==> src/rtl/uart_word_ctrl.sv <==
// Packs UART bytes into a little-endian word and hands it off over valid/ready.
// Partial words are supervised by an inter-byte timeout; bytes that arrive while a word is held are dropped and flagged.
module uart_word_ctrl #(
    parameter int BYTES          = 4,
    parameter int TIMEOUT_CYCLES = 100000
) (
    input  logic                         clk,
    input  logic                         reset,
    input  logic [7:0]                   rx_data,
    input  logic                         rx_valid,
    input  logic                         clear,
    output logic [8*BYTES-1:0]           word,
    output logic                         word_valid,
    input  logic                         word_ready,
    output logic [$clog2(BYTES+1)-1:0]   byte_count,
    output logic                         busy,
    output logic                         overrun,
    output logic                         timeout
);

    localparam int CW = $clog2(BYTES + 1);
    localparam int TW = $clog2(TIMEOUT_CYCLES);
    localparam logic [CW-1:0] LAST = CW'(BYTES - 1);
    localparam logic [TW-1:0] TMAX = TW'(TIMEOUT_CYCLES - 1);

    typedef enum logic [1:0] {IDLE, RECV, DONE} state_t;

    state_t              state, state_n;
    logic [8*BYTES-1:0]  word_n;
    logic [CW-1:0]       count_n;
    logic [TW-1:0]       tcnt, tcnt_n;
    logic                overrun_n, timeout_n;

    always_ff @(posedge clk or posedge reset) begin
        if (reset) begin
            state      <= IDLE;
            word       <= '0;
            byte_count <= '0;
            tcnt       <= '0;
            overrun    <= 1'b0;
            timeout    <= 1'b0;
        end else begin
            state      <= state_n;
            word       <= word_n;
            byte_count <= count_n;
            tcnt       <= tcnt_n;
            overrun    <= overrun_n;
            timeout    <= timeout_n;
        end
    end

    always_comb begin
        state_n   = state;
        word_n    = word;
        count_n   = byte_count;
        tcnt_n    = tcnt;
        overrun_n = 1'b0;
        timeout_n = 1'b0;
        if (clear) begin
            state_n = IDLE;
            count_n = '0;
            tcnt_n  = '0;
        end else begin
            unique case (state)
                IDLE: begin
                    if (rx_valid) begin
                        word_n[7:0] = rx_data;
                        count_n     = CW'(1);
                        tcnt_n      = '0;
                        state_n     = (BYTES == 1) ? DONE : RECV;
                    end
                end
                RECV: begin
                    if (rx_valid) begin
                        for (int i = 0; i < BYTES; i++) begin
                            if (byte_count == CW'(i)) word_n[8*i +: 8] = rx_data;
                        end
                        count_n = byte_count + CW'(1);
                        tcnt_n  = '0;
                        if (byte_count == LAST) state_n = DONE;
                    end else if (tcnt == TMAX) begin
                        state_n   = IDLE;
                        count_n   = '0;
                        tcnt_n    = '0;
                        timeout_n = 1'b1;
                    end else if (tcnt != '1) begin
                        tcnt_n = tcnt + TW'(1);
                    end
                end
                DONE: begin
                    if (word_ready) begin
                        state_n = IDLE;
                        count_n = '0;
                        // Back-to-back byte starts the next word in the hand-off cycle
                        if (rx_valid) begin
                            word_n[7:0] = rx_data;
                            count_n     = CW'(1);
                            tcnt_n      = '0;
                            state_n     = (BYTES == 1) ? DONE : RECV;
                        end
                    end else if (rx_valid) begin
                        overrun_n = 1'b1;
                    end
                end
                default: state_n = IDLE;
            endcase
        end
    end

    assign word_valid = (state == DONE);
    assign busy       = (state != IDLE);

endmodule

==> config.mk <==
export PLATFORM = asap7
export DESIGN_NAME = uart_word_ctrl
export DESIGN_NICKNAME = d
export VERILOG_FILES = /design/src/rtl/uart_word_ctrl.sv
export SDC_FILE = /design/constraint.sdc
export NUM_CORES = 1
export LEC_CHECK = 0
export ABC_CLOCK_PERIOD_IN_PS = 1190
export BUFFER_PORTS_ARGS = -buffer_cell BUFx4_ASAP7_75t_R
export CAP_MARGIN = 20
export CORE_AREA = 1 1 11.2 11.4
export CORNER = WC
export CTS_CLUSTER_DIAMETER = 25
export DETAILED_ROUTE_END_ITERATION = 16
export DIE_AREA = 0 0 12.2 12.4
export PLACE_DENSITY = 0.64
export SETUP_SLACK_MARGIN = 40.0
export SKIP_CTS_REPAIR_TIMING = 1
export SLEW_MARGIN = 20
export SYNTH_ARGS = -nofsm -noshare
export SYNTH_HDL_FRONTEND = slang
export SYNTH_SLANG_ARGS = --single-unit
==> constraint.sdc <==
# times in ps, capacitances in fF
create_clock -name clk -period 1190 [get_ports clk]
set_clock_uncertainty 5 [all_clocks]
set_input_delay 59.5 -clock clk [delete_from_list [all_inputs] [get_ports clk]]
set_output_delay 59.5 -clock clk [all_outputs]
set_load 10 [all_outputs]
==> summary.txt, run 1 <==
Result of the run: finished, final reports clean
Slew of the pin with the lowest slew margin: 231 ps
Pwr/cell area: 2110 nW/um2
Average wire length per cell after detail routing: 1.73 um
Worst setup slack after placement: 651 ps
Critical Path, Cell by Cell: OR4x2, OR4x1, OAI21x1, AO22x2, AO32x1
TNS Setup: 0 ps
Setup-failing EPs final: 0
Total wirelength of the detailed-routed design: 860 um
Synth async-reset ratio: 100%
Critical register-to-register path startpoint: tcnt[1]
Post-synthesis xor/xnor area fraction: 0.353%
Max-slew violations: 0
Routability Congestion: 0.531
Dominant cell type by area after synthesis: DFFASRHQNx1_ASAP7_75t_R
Diodes inserted: 0
Fraction of synthesized cell area taken by the top area cell type: 46.8%
Sequential share of the synthesized area: 46.8%
Post-detailed-route via-to-cell ratio: 6.37
Path type of the worst setup path: reg -> reg
DIE AREA: 151 um2
M4 wire length: 50 um
Cells on worst reg2reg path: 5
Total number of nets in the final design: 434
Min Clock Period, post-route: 547 ps
Number of iterations in the first detailed-routing pass: 4
Number of DRC violations after detailed-routing iteration 0: 103
Total congestion overflow: 0
Endpoint type of the worst setup path: register
Most repeated cell in the gate-level netlist after synthesis: INVx1_ASAP7_75t_R
Peak supply drop: 0.952 mV
Area used by sequential logic in the layout: 21.2 um2
Data required time of the worst path: 1252 ps
Vertical die dimension: 12.4 um
Initial core utilization: 43.6%
RSZ-0062 raised after global routing: false
Final worst-path cycle share: 46.0%
H-tree levels: 2
Gate count of the mapped netlist: 321
GRT Total Usage: 7.12%
Number of inserted filler cells in the final layout: 604
Vias: 3170
M3 Routed Length: 440 um
I/O pin count: 52
Largest stage delay on the critical path: 133 ps
Clock-pin slew on the worst setup and hold paths: 82 ps
Buf/Inv on CP: 0
Ranking of synthesized cells by area: DFFASRHQNx1_ASAP7_75t_R (47%), OA21x2_ASAP7_75t_R (8.3%), NAND2x1_ASAP7_75t_R (6.7%)
M2 routed wirelength after detailed routing: 338 um
Worst setup path startpoint: tcnt[1]
Total area of multi-input combinational cells: 18.7 um2
Vias in the first global route: 2961
Startpoint types: register
Max-cap violations: 0
Synthesized cell area: 45.4 um2
Endpoint of the most critical register-to-register path: tcnt[12]
Placed wire-length estimate after detailed placement: 621 um
DRT antenna net count: 0
Most frequent cells after synthesis: INVx1_ASAP7_75t_R (60), DFFASRHQNx1_ASAP7_75t_R (56), OA21x2_ASAP7_75t_R (37)
Category of cells accounting for the largest share of critical-path delay: compound AO/OA/AOI/OAI gates
Post-Syn Area per Cell: 0.141 um2
Basic-gate share of the synthesized area counting and, or, nand and nor cells: 20.1%
Core ar.: 104 um2
Site Rows: 38
Max-Slew Margin vs Limit: 27.8%
Post-synthesis to final-layout area growth: 19.3%
Largest fanout of any net on the critical path: 17
Number of register bits inferred by synthesis: 56
Buffers added on ports: 51
Post-synth top flop: DFFASRHQNx1_ASAP7_75t_R
Number of warning messages in the yosys log: 1
Number of clock sinks: 56
Leakage: 524 nW
Area share of fa/ha/maj cells after synthesis: 0%
Critical Path Sink: tcnt[12]
Area fraction in compound gates after synthesis: 20.8%
Master cell of the clock root buffer: BUFx2_ASAP7_75t_R
Maximum number of pins on one net before global-route repair: 33
Worst Path Arrival: 609 ps
Die X-Extent: 12.2 um
Final setup slack of the worst path: 643 ps
Stages on the worst setup path: 5
Insertion delay to the later sink of the worst-skew pair: 92 ps
TritonCTS clock tree: built
Maximum clock path buffer count: 2
Crit path max-delay cell type: DFFASRHQNx1_ASAP7_75t_R
Largest family of logic cells by synthesized area: compound AO/OA/AOI/OAI gates
Residual DRC: 0
Tightest Hold Check Type: in -> async
Fraction of layout cells with a size suffix above 1: 30.6%
Reg-to-reg slack, setup: 643 ps
TritonCTS buffer count: 5
Post-synth cell types: 34
Wire length of the first global-routing pass: 1410 um
Final number of hold-violating endpoints: 0
Upper clock frequency limit: 1.83 GHz
-- cell type report --
cell class	count	area share, %
flip-flops and latches	56	39.2
multi-input cells	179	34.6
well taps	76	4.09
clock inverters	2	0.323
tie cells	56	4.52
inverters	60	4.87
clock buffers	6	0.996
repair buffers	63	11.3
-- per-stage QoR --
stage	hold slack, ps	instances	power [mW]	cell area (um2)	util (%)
6_report	9.61	498	0.114	54.1	52.0
4_1_cts	-7.37	488	0.115	53.3	51.2
5_1_grt	1.50	498	0.118	54.1	52.0
3_5_place_dp	91.2	480	0.0942	52.6	50.5
3_3_place_gp	88.7	480	0.0939	52.6	50.5
2_1_floorplan	69.3	376	0.0829	47.8	-
-- flip-flops by register name, summed over array words and instances, names as in the netlist --
| signal | flops |
|---|---|
| timeout | 1 |
| overrun | 1 |
| tcnt | 17 |
| byte_count | 3 |
| state | 2 |
| word | 32 |
-- power breakdown --
part / internal [mW] / total (mW) / switching [mW]
combinational: 0.0178 / 0.0487 / 0.0305
sequential: 0.0406 / 0.0446 / 0.00389
clock: 0.00649 / 0.0208 / 0.0143
total: 0.0649 / 0.114 / 0.0487
-- metal layers --
layer  track usage, %  part of all wire, %  vias to the layer above
M6                  0                    0                        0
M2               15.8                   39                     1793
M4               1.92                  5.8                       32
M3               14.8                   51                      139
M1                  -                    -                     1206
M5               2.32                  3.5                        0
M7                  0                    0                        -
-- cell families (layout without fill, tap and decap cells) --
| group | after synthesis | in the layout |
|---|---|---|
| other | 1 | 56 |
| xor gates and xnor gates | 1 | 1 |
| buffers and inverters | 85 | 131 |
| AOI/OAI and AO/OA | 81 | 81 |
| DFF | 56 | 56 |
| and+or+nand+nor | 97 | 97 |
-- worst min path at each step --
stage	from	endpoint	slack, ps	depth (start not counted)
finish	reset	word[16]	10	2
floorplan	rx_data[3]	word[11]	69	1
detailed placement	tcnt[16]	tcnt[16]	91	1
global placement	tcnt[16]	tcnt[16]	89	1
global route	word_ready	state[1]	2	3
CTS	rx_data[1]	word[9]	-7	2
-- placed cells by master, fill, tap and decap left out, drive strengths merged, types with 2 or more instances in the layout --
cell type | netlist | routed
BUF | 25 | 69
INV | 60 | 62
DFFASRHQN | 56 | 56
TIEHI | 1 | 56
OA21 | 37 | 37
NAND2 | 35 | 35
OR4 | 12 | 12
NOR2 | 11 | 11
OR3 | 10 | 10
AO22 | 10 | 10
AO32 | 9 | 9
OR2 | 8 | 8
AND4 | 6 | 6
AOI21 | 6 | 6
AND3 | 5 | 5
AO21 | 5 | 5
AOI22 | 4 | 4
OAI22 | 4 | 4
NOR3 | 3 | 3
AND5 | 3 | 3
OAI21 | 3 | 3
AND2 | 3 | 3
AOI211 | 2 | 2
(Power assumes the default switching activity.)
==> inputs of run 2 (changes only) <==
ABC_CLOCK_PERIOD_IN_PS = 550   (was 1190)
clock period = 550 ps   (was 1190 ps; I/O delays follow)
==> run 2 against run 1 <==
  * Design area grew 3.4%
  * Critical endpoint is now tcnt[15]
  * Die area is the same
  * Worst hold slack lost 2.6 ps
  * Largest cell class unchanged
  * Highest routed layer unchanged
  * Sequential cell count is the same
==> summary.txt, run 2 (synthesis gave the netlist of run 1 again) <==
Min Clock Period, post-route: 495 ps (-51.9 ps)
Slew of the pin with the lowest slew margin: 219 ps (-11.9 ps)
Tightest Hold Check Type: in -> reg
Largest fanout of any net on the critical path: 8 (-9)
GRT Total Usage: 6.98% (-0.13 points)
Final number of hold-violating endpoints: 0 (unchanged)
Core ar.: 104 um2 (unchanged)
Average wire length per cell after detail routing: 1.66 um (-4.1%)
Final worst-path cycle share: 90.1% (+44 points)
Diodes inserted: 0 (unchanged)
Die X-Extent: 12.2 um (unchanged)
H-tree levels: 2 (unchanged)
Initial core utilization: 43.6% (unchanged)
TritonCTS clock tree: built
Maximum clock path buffer count: 2 (unchanged)
Overall power consumption: 245 uW (+110%)
Commonest non-fill, non-tap cell in the layout: INVx1_ASAP7_75t_R
Path type of the worst setup path: reg -> reg
DIE AREA: 151 um2 (unchanged)
Reg-to-reg slack, setup: 55 ps (-588 ps)
Total wirelength of the detailed-routed design: 868 um (+0.93%)
Placed instance area: 53.5 um2 (+1.6%)
Vias: 3266 (+3.0%)
Maximum number of pins on one net before global-route repair: 41 (+24%)
Upper clock frequency limit: 2.02 GHz (+10%)
Max-Slew Margin vs Limit: 31.5% (+3.7 points)
Largest stage delay on the critical path: 120 ps (-13 ps)
Post-route cell area: 56.0 um2 (+3.4%)
Master cell of the clock root buffer: BUFx2_ASAP7_75t_R
Worst Path Arrival: 557 ps (-52 ps)
Routability Congestion: 0.556 (+4.6%)
Crit path max-delay cell type: DFFASRHQNx1_ASAP7_75t_R
Cell count after placement: 491 (+2.3%)
Biggest regs: word (32), tcnt (17), byte_count (3)
Commonest non-fill, non-tap cells in the layout: INVx1_ASAP7_75t_R (59), DFFASRHQNx1_ASAP7_75t_R (56), TIEHIx1_ASAP7_75t_R (56), BUFx4_ASAP7_75t_R (51), BUFx2_ASAP7_75t_R (41)
I/O pin count: 52 (unchanged)
Post-layout instance count excluding filler cells: 524 (+5.2%)
Number of flip-flops in the largest register: 32 (unchanged)
Number of DRC violations after detailed-routing iteration 0: 88 (-15%)
Site Rows: 38 (unchanged)
TNS Setup: 0 ps (unchanged)
Buffers added on ports: 51 (unchanged)
Fraction of layout cells with a size suffix above 1: 34.6% (+4.0 points)
Number of clock sinks: 56 (unchanged)
Peak supply drop: 2.09 mV (+120%)
Clock-pin slew on the worst setup and hold paths: 78 ps (-4 ps)
Post-synthesis to final-layout area growth: 23.4%
Number of iterations in the first detailed-routing pass: 4 (unchanged)
Total congestion overflow: 0 (unchanged)
Vertical die dimension: 12.4 um (unchanged)
Insertion delay to the later sink of the worst-skew pair: 91 ps (about the same)
Placed wire-length estimate after detailed placement: 618 um (-0.48%)
Startpoint types: register
Critical Path, Cell by Cell: OR4x2, OR4x1, OAI21x1, BUFx2, AO22x1, AO32x1
Largest reg by FF count: word
Data required time of the worst path: 611 ps (-640 ps)
TritonCTS buffer count: 5 (unchanged)
Endpoint type of the worst setup path: register
Vias in the first global route: 2928 (-1.1%)
Residual DRC: 0 (unchanged)
RSZ-0062 raised after global routing: false
Leakage: 553 nW (+5.4%)
Setup-failing EPs final: 0 (unchanged)
Total number of nets in the final design: 460 (+6.0%)
Max-slew violations: 0 (unchanged)
DRT antenna net count: 0 (unchanged)
Wire length of the first global-routing pass: 1380 um (-1.9%)
Result of the run: finished, final reports clean
Post-detailed-route via-to-cell ratio: 6.23 (-2.1%)
Max-cap violations: 0 (unchanged)
Pwr/cell area: 4370 nW/um2 (+110%)
[run 2: final timing paths]
check | to | cells past startpoint | from
max | tcnt[15] | 6 | tcnt[3]
min | state[0] | 4 | clear
max reg2reg | tcnt[15] | 6 | tcnt[3]
min reg2reg | tcnt[16] | 1 | tcnt[16]
max in group asynchronous | tcnt[14] | 6 | reset
min in group asynchronous | word[29] | 5 | reset
[run 2: per-layer routing]
| metal | GRT usage [%] | part of all wire (%) | routed length [um] |
|---|---|---|---|
| M2 | 16.6 | 39 | 341 |
| M7 | 0 | 0 | 0 |
| M3 | 13.1 | 48 | 419 |
| M5 | 3.02 | 4.0 | 35 |
| M4 | 1.79 | 8.2 | 71 |
| M6 | 0 | 0 | 0 |
[run 2: stage by stage]
step / utilization (%) / worst slack [ps] / hold slack (ps)
2_1_floorplan: - / 82.7 / 37.3
4_1_cts: 51.9 / 45.5 / -51.0
5_1_grt: 53.8 / 40.3 / 3.58
3_5_place_dp: 51.3 / 52.3 / 70.6
6_report: 53.8 / 54.7 / 6.98
3_3_place_gp: 51.3 / 60.1 / 68.8
[run 2: critical path: cells and delay by family, from the launching register on]
family	cells	cell delay [ps]
buffers and inverters	1	49
DFF	1	120
and+or+nand+nor	2	175
AOI/OAI and AO/OA	3	121
[run 2: where the power goes]
part	switching (mW)	internal, mW
clock network	0.0306	0.0106
logic	0.0669	0.0405
registers	0.00786	0.0877
total	0.105	0.139
[run 2: cell type report]
class,instances,area (um2)
Clock inverter,2,0.190
Tie cell,56,2.45
Inverter,60,2.64
Tap cell,76,2.22
Timing Repair Buffer,89,8.08
Multi-Input combinational cell,179,18.7
Clock buffer,6,0.437
Fill cell,578,48.2
Sequential cell,56,21.2
==> inputs of run 3 (changes only) <==
CORE_AREA = 1.5 1.5 11.7 11.9   (was 1 1 11.2 11.4)
DIE_AREA = 0 0 13.2 13.4   (was 0 0 12.2 12.4)
==> run 3 against run 2 <==
  * Total power rose by 0.42%
  * Via count hardly changed
  * Worst hold slack gained 11 ps
  * Fmax is 2.7% higher
  * Critical path depth did not move
  * Global-route usage fell by 0.79 points
  * First-iteration DRC count up 20%
  * Sequential power hardly changed
  * Non-clock buffer count is 2 higher
  * Die area is 17% higher
  * Core utilization grew 0.21 points
==> summary.txt, run 3 (synthesis gave the netlist of run 1 again) <==
Result of the run: finished, final reports clean
Buffers added on ports: 51 (unchanged)
Initial core utilization: 43.6% (unchanged)
Total number of nets in the final design: 462 (+0.43%)
Number of iterations in the first detailed-routing pass: 3 (-1)
Maximum number of pins on one net before global-route repair: 33 (-20%)
Setup-failing EPs final: 0 (unchanged)
RSZ-0062 raised after global routing: false
M3 Routed Length: 447 um (+6.7%)
Final worst-path cycle share: 87.7% (-2.4 points)
Worst hold-check slack: 18.3 ps (+11.3 ps)
Wire length of the first global-routing pass: 1440 um (+4.3%)
Insertion delay to the later sink of the worst-skew pair: 93 ps (+2 ps)
Total wirelength of the detailed-routed design: 897 um (+3.3%)
Core ar.: 104 um2 (unchanged)
Placed wire-length estimate after detailed placement: 643 um (+4.0%)
Path type of the worst setup path: reg -> reg
Worst Path Arrival: 542 ps (-15 ps)
TNS Setup: 0 ps (unchanged)
Die X-Extent: 13.2 um (+8.2%)
Cell count after placement: 492 (+0.20%)
Commonest non-fill, non-tap cells in the layout: INVx1_ASAP7_75t_R (59), DFFASRHQNx1_ASAP7_75t_R (56), TIEHIx1_ASAP7_75t_R (56), BUFx4_ASAP7_75t_R (51), BUFx2_ASAP7_75t_R (42)
Residual DRC: 0 (unchanged)
Vias in the first global route: 2923 (-0.17%)
Number of clock sinks: 56 (unchanged)
Max-Slew Margin vs Limit: 26.2% (-5.3 points)
M4 wire length: 54 um (-24%)
TritonCTS buffer count: 5 (unchanged)
Vias: 3268 (+0.061%)
M2 routed wirelength after detailed routing: 362 um (+6.2%)
Slew of the pin with the lowest slew margin: 236 ps (+17.0 ps)
Biggest regs: word (32), tcnt (17), byte_count (3)
TritonCTS clock tree: built
Leakage: 562 nW (+1.7%)
Startpoint types: register
Start point of the worst hold path: rx_data[1]
Pwr/cell area: 4370 nW/um2 (about the same)
H-tree levels: 2 (unchanged)
DIE AREA: 177 um2 (+17%)
Number of DRC violations after detailed-routing iteration 0: 106 (+20%)
Max-slew violations: 0 (unchanged)
Commonest non-fill, non-tap cell in the layout: INVx1_ASAP7_75t_R
Diodes inserted: 0 (unchanged)
Site Rows: 38 (unchanged)
GRT Total Usage: 6.19% (-0.79 points)
Tightest Hold Check Type: in -> reg
Endpoint type of the worst setup path: register
Maximum clock path buffer count: 2 (unchanged)
Fraction of layout cells with a size suffix above 1: 34.9% (+0.29 points)
WHS Path Cells: 4 (unchanged)
Cells on worst reg2reg path: 6 (unchanged)
Total congestion overflow: 0 (unchanged)
I/O pin count: 52 (unchanged)
Average wire length per cell after detail routing: 1.71 um (+2.9%)
Post-route cell area: 56.2 um2 (+0.39%)
Routability Congestion: 0.541 (-2.7%)
Max-cap violations: 0 (unchanged)
Post-detailed-route via-to-cell ratio: 6.21 (-0.32%)
Vertical die dimension: 13.4 um (+8.1%)
Clock-pin slew on the worst setup and hold paths: 82 ps (+4 ps)
Largest reg by FF count: word
Placed instance area: 53.7 um2 (+0.41%)
Min Clock Period, post-route: 482 ps (-13.0 ps)
Critical register-to-register path startpoint: tcnt[15]
Post-synthesis to final-layout area growth: 23.8%
Master cell of the clock root buffer: BUFx2_ASAP7_75t_R
Largest fanout of any net on the critical path: 13 (+5)
Upper clock frequency limit: 2.07 GHz (+2.7%)
DRT antenna net count: 0 (unchanged)
Peak supply drop: 1.79 mV (-15%)
Final number of hold-violating endpoints: 0 (unchanged)
Number of flip-flops in the largest register: 32 (unchanged)
Data required time of the worst path: 610 ps (-2 ps)
Post-layout instance count excluding filler cells: 526 (+0.38%)
Worst setup path startpoint: tcnt[15]
## run 3: changes by cell type in the layout (fill, tap and decap cells not counted)
cell                change
INVx6_ASAP7_75t_R       -1
INVx4_ASAP7_75t_R       +1
INVx3_ASAP7_75t_R       -1
BUFx2_ASAP7_75t_R       +1
INVx5_ASAP7_75t_R       +1
BUFx6f_ASAP7_75t_R      +1
## run 3: report_power, final
part | internal [mW] | total [mW] | switching, mW | leakage, nW
clock | 0.0107 | 0.0417 | 0.0310 | 8.84
combinational | 0.0403 | 0.108 | 0.0675 | 418
sequential | 0.0877 | 0.0958 | 0.00798 | 135
## run 3: worst max-delay path: stages (launching register included)
cell,delay [ps]
DFFASRHQNx1_ASAP7_75t_R,131
OR5x1_ASAP7_75t_R,78
OR4x1_ASAP7_75t_R,68
OAI21x1_ASAP7_75t_R,43
BUFx6f_ASAP7_75t_R,48
AO22x2_ASAP7_75t_R,38
AO32x1_ASAP7_75t_R,39
## run 3: layer usage
metal / track usage, % / vias to the layer above / share of wire (%)
M1: - / 1262 / -
M2: 14.6 / 1811 / 40
M3: 11.8 / 159 / 50
M4: 1.46 / 36 / 6.0
M5: 2.40 / 0 / 3.5
M6: 0 / 0 / 0
M7: 0 / - / 0
## run 3: metrics by stage
stage	setup slack [ps]	util, %	power [mW]
after floorplan	82.7	-	0.179
after global placement	92.1	51.5	0.204
after detailed placement	86.1	51.5	0.205
after CTS	75.7	52.1	0.245
after global routing	62.3	54.0	0.254
final	67.7	54.0	0.246
## run 3: final timing paths
kind,endpoint,slack [ps]
max,tcnt[12],68
min,word[17],18
max reg2reg,tcnt[12],68
min reg2reg,tcnt[16],89
max in group asynchronous,tcnt[14],354
min in group asynchronous,word[0],19
## run 3: area by class of cell
type / count / area, um2
Clock buffer: 6 / 0.437
Clock inverter: 2 / 0.190
Fill cell: 605 / 48.0
Inverter: 60 / 2.64
Multi-Input combinational cell: 179 / 18.7
Sequential cell: 56 / 21.2
Tap cell: 76 / 2.22
Tie cell: 56 / 2.45
Timing Repair Buffer: 91 / 8.30
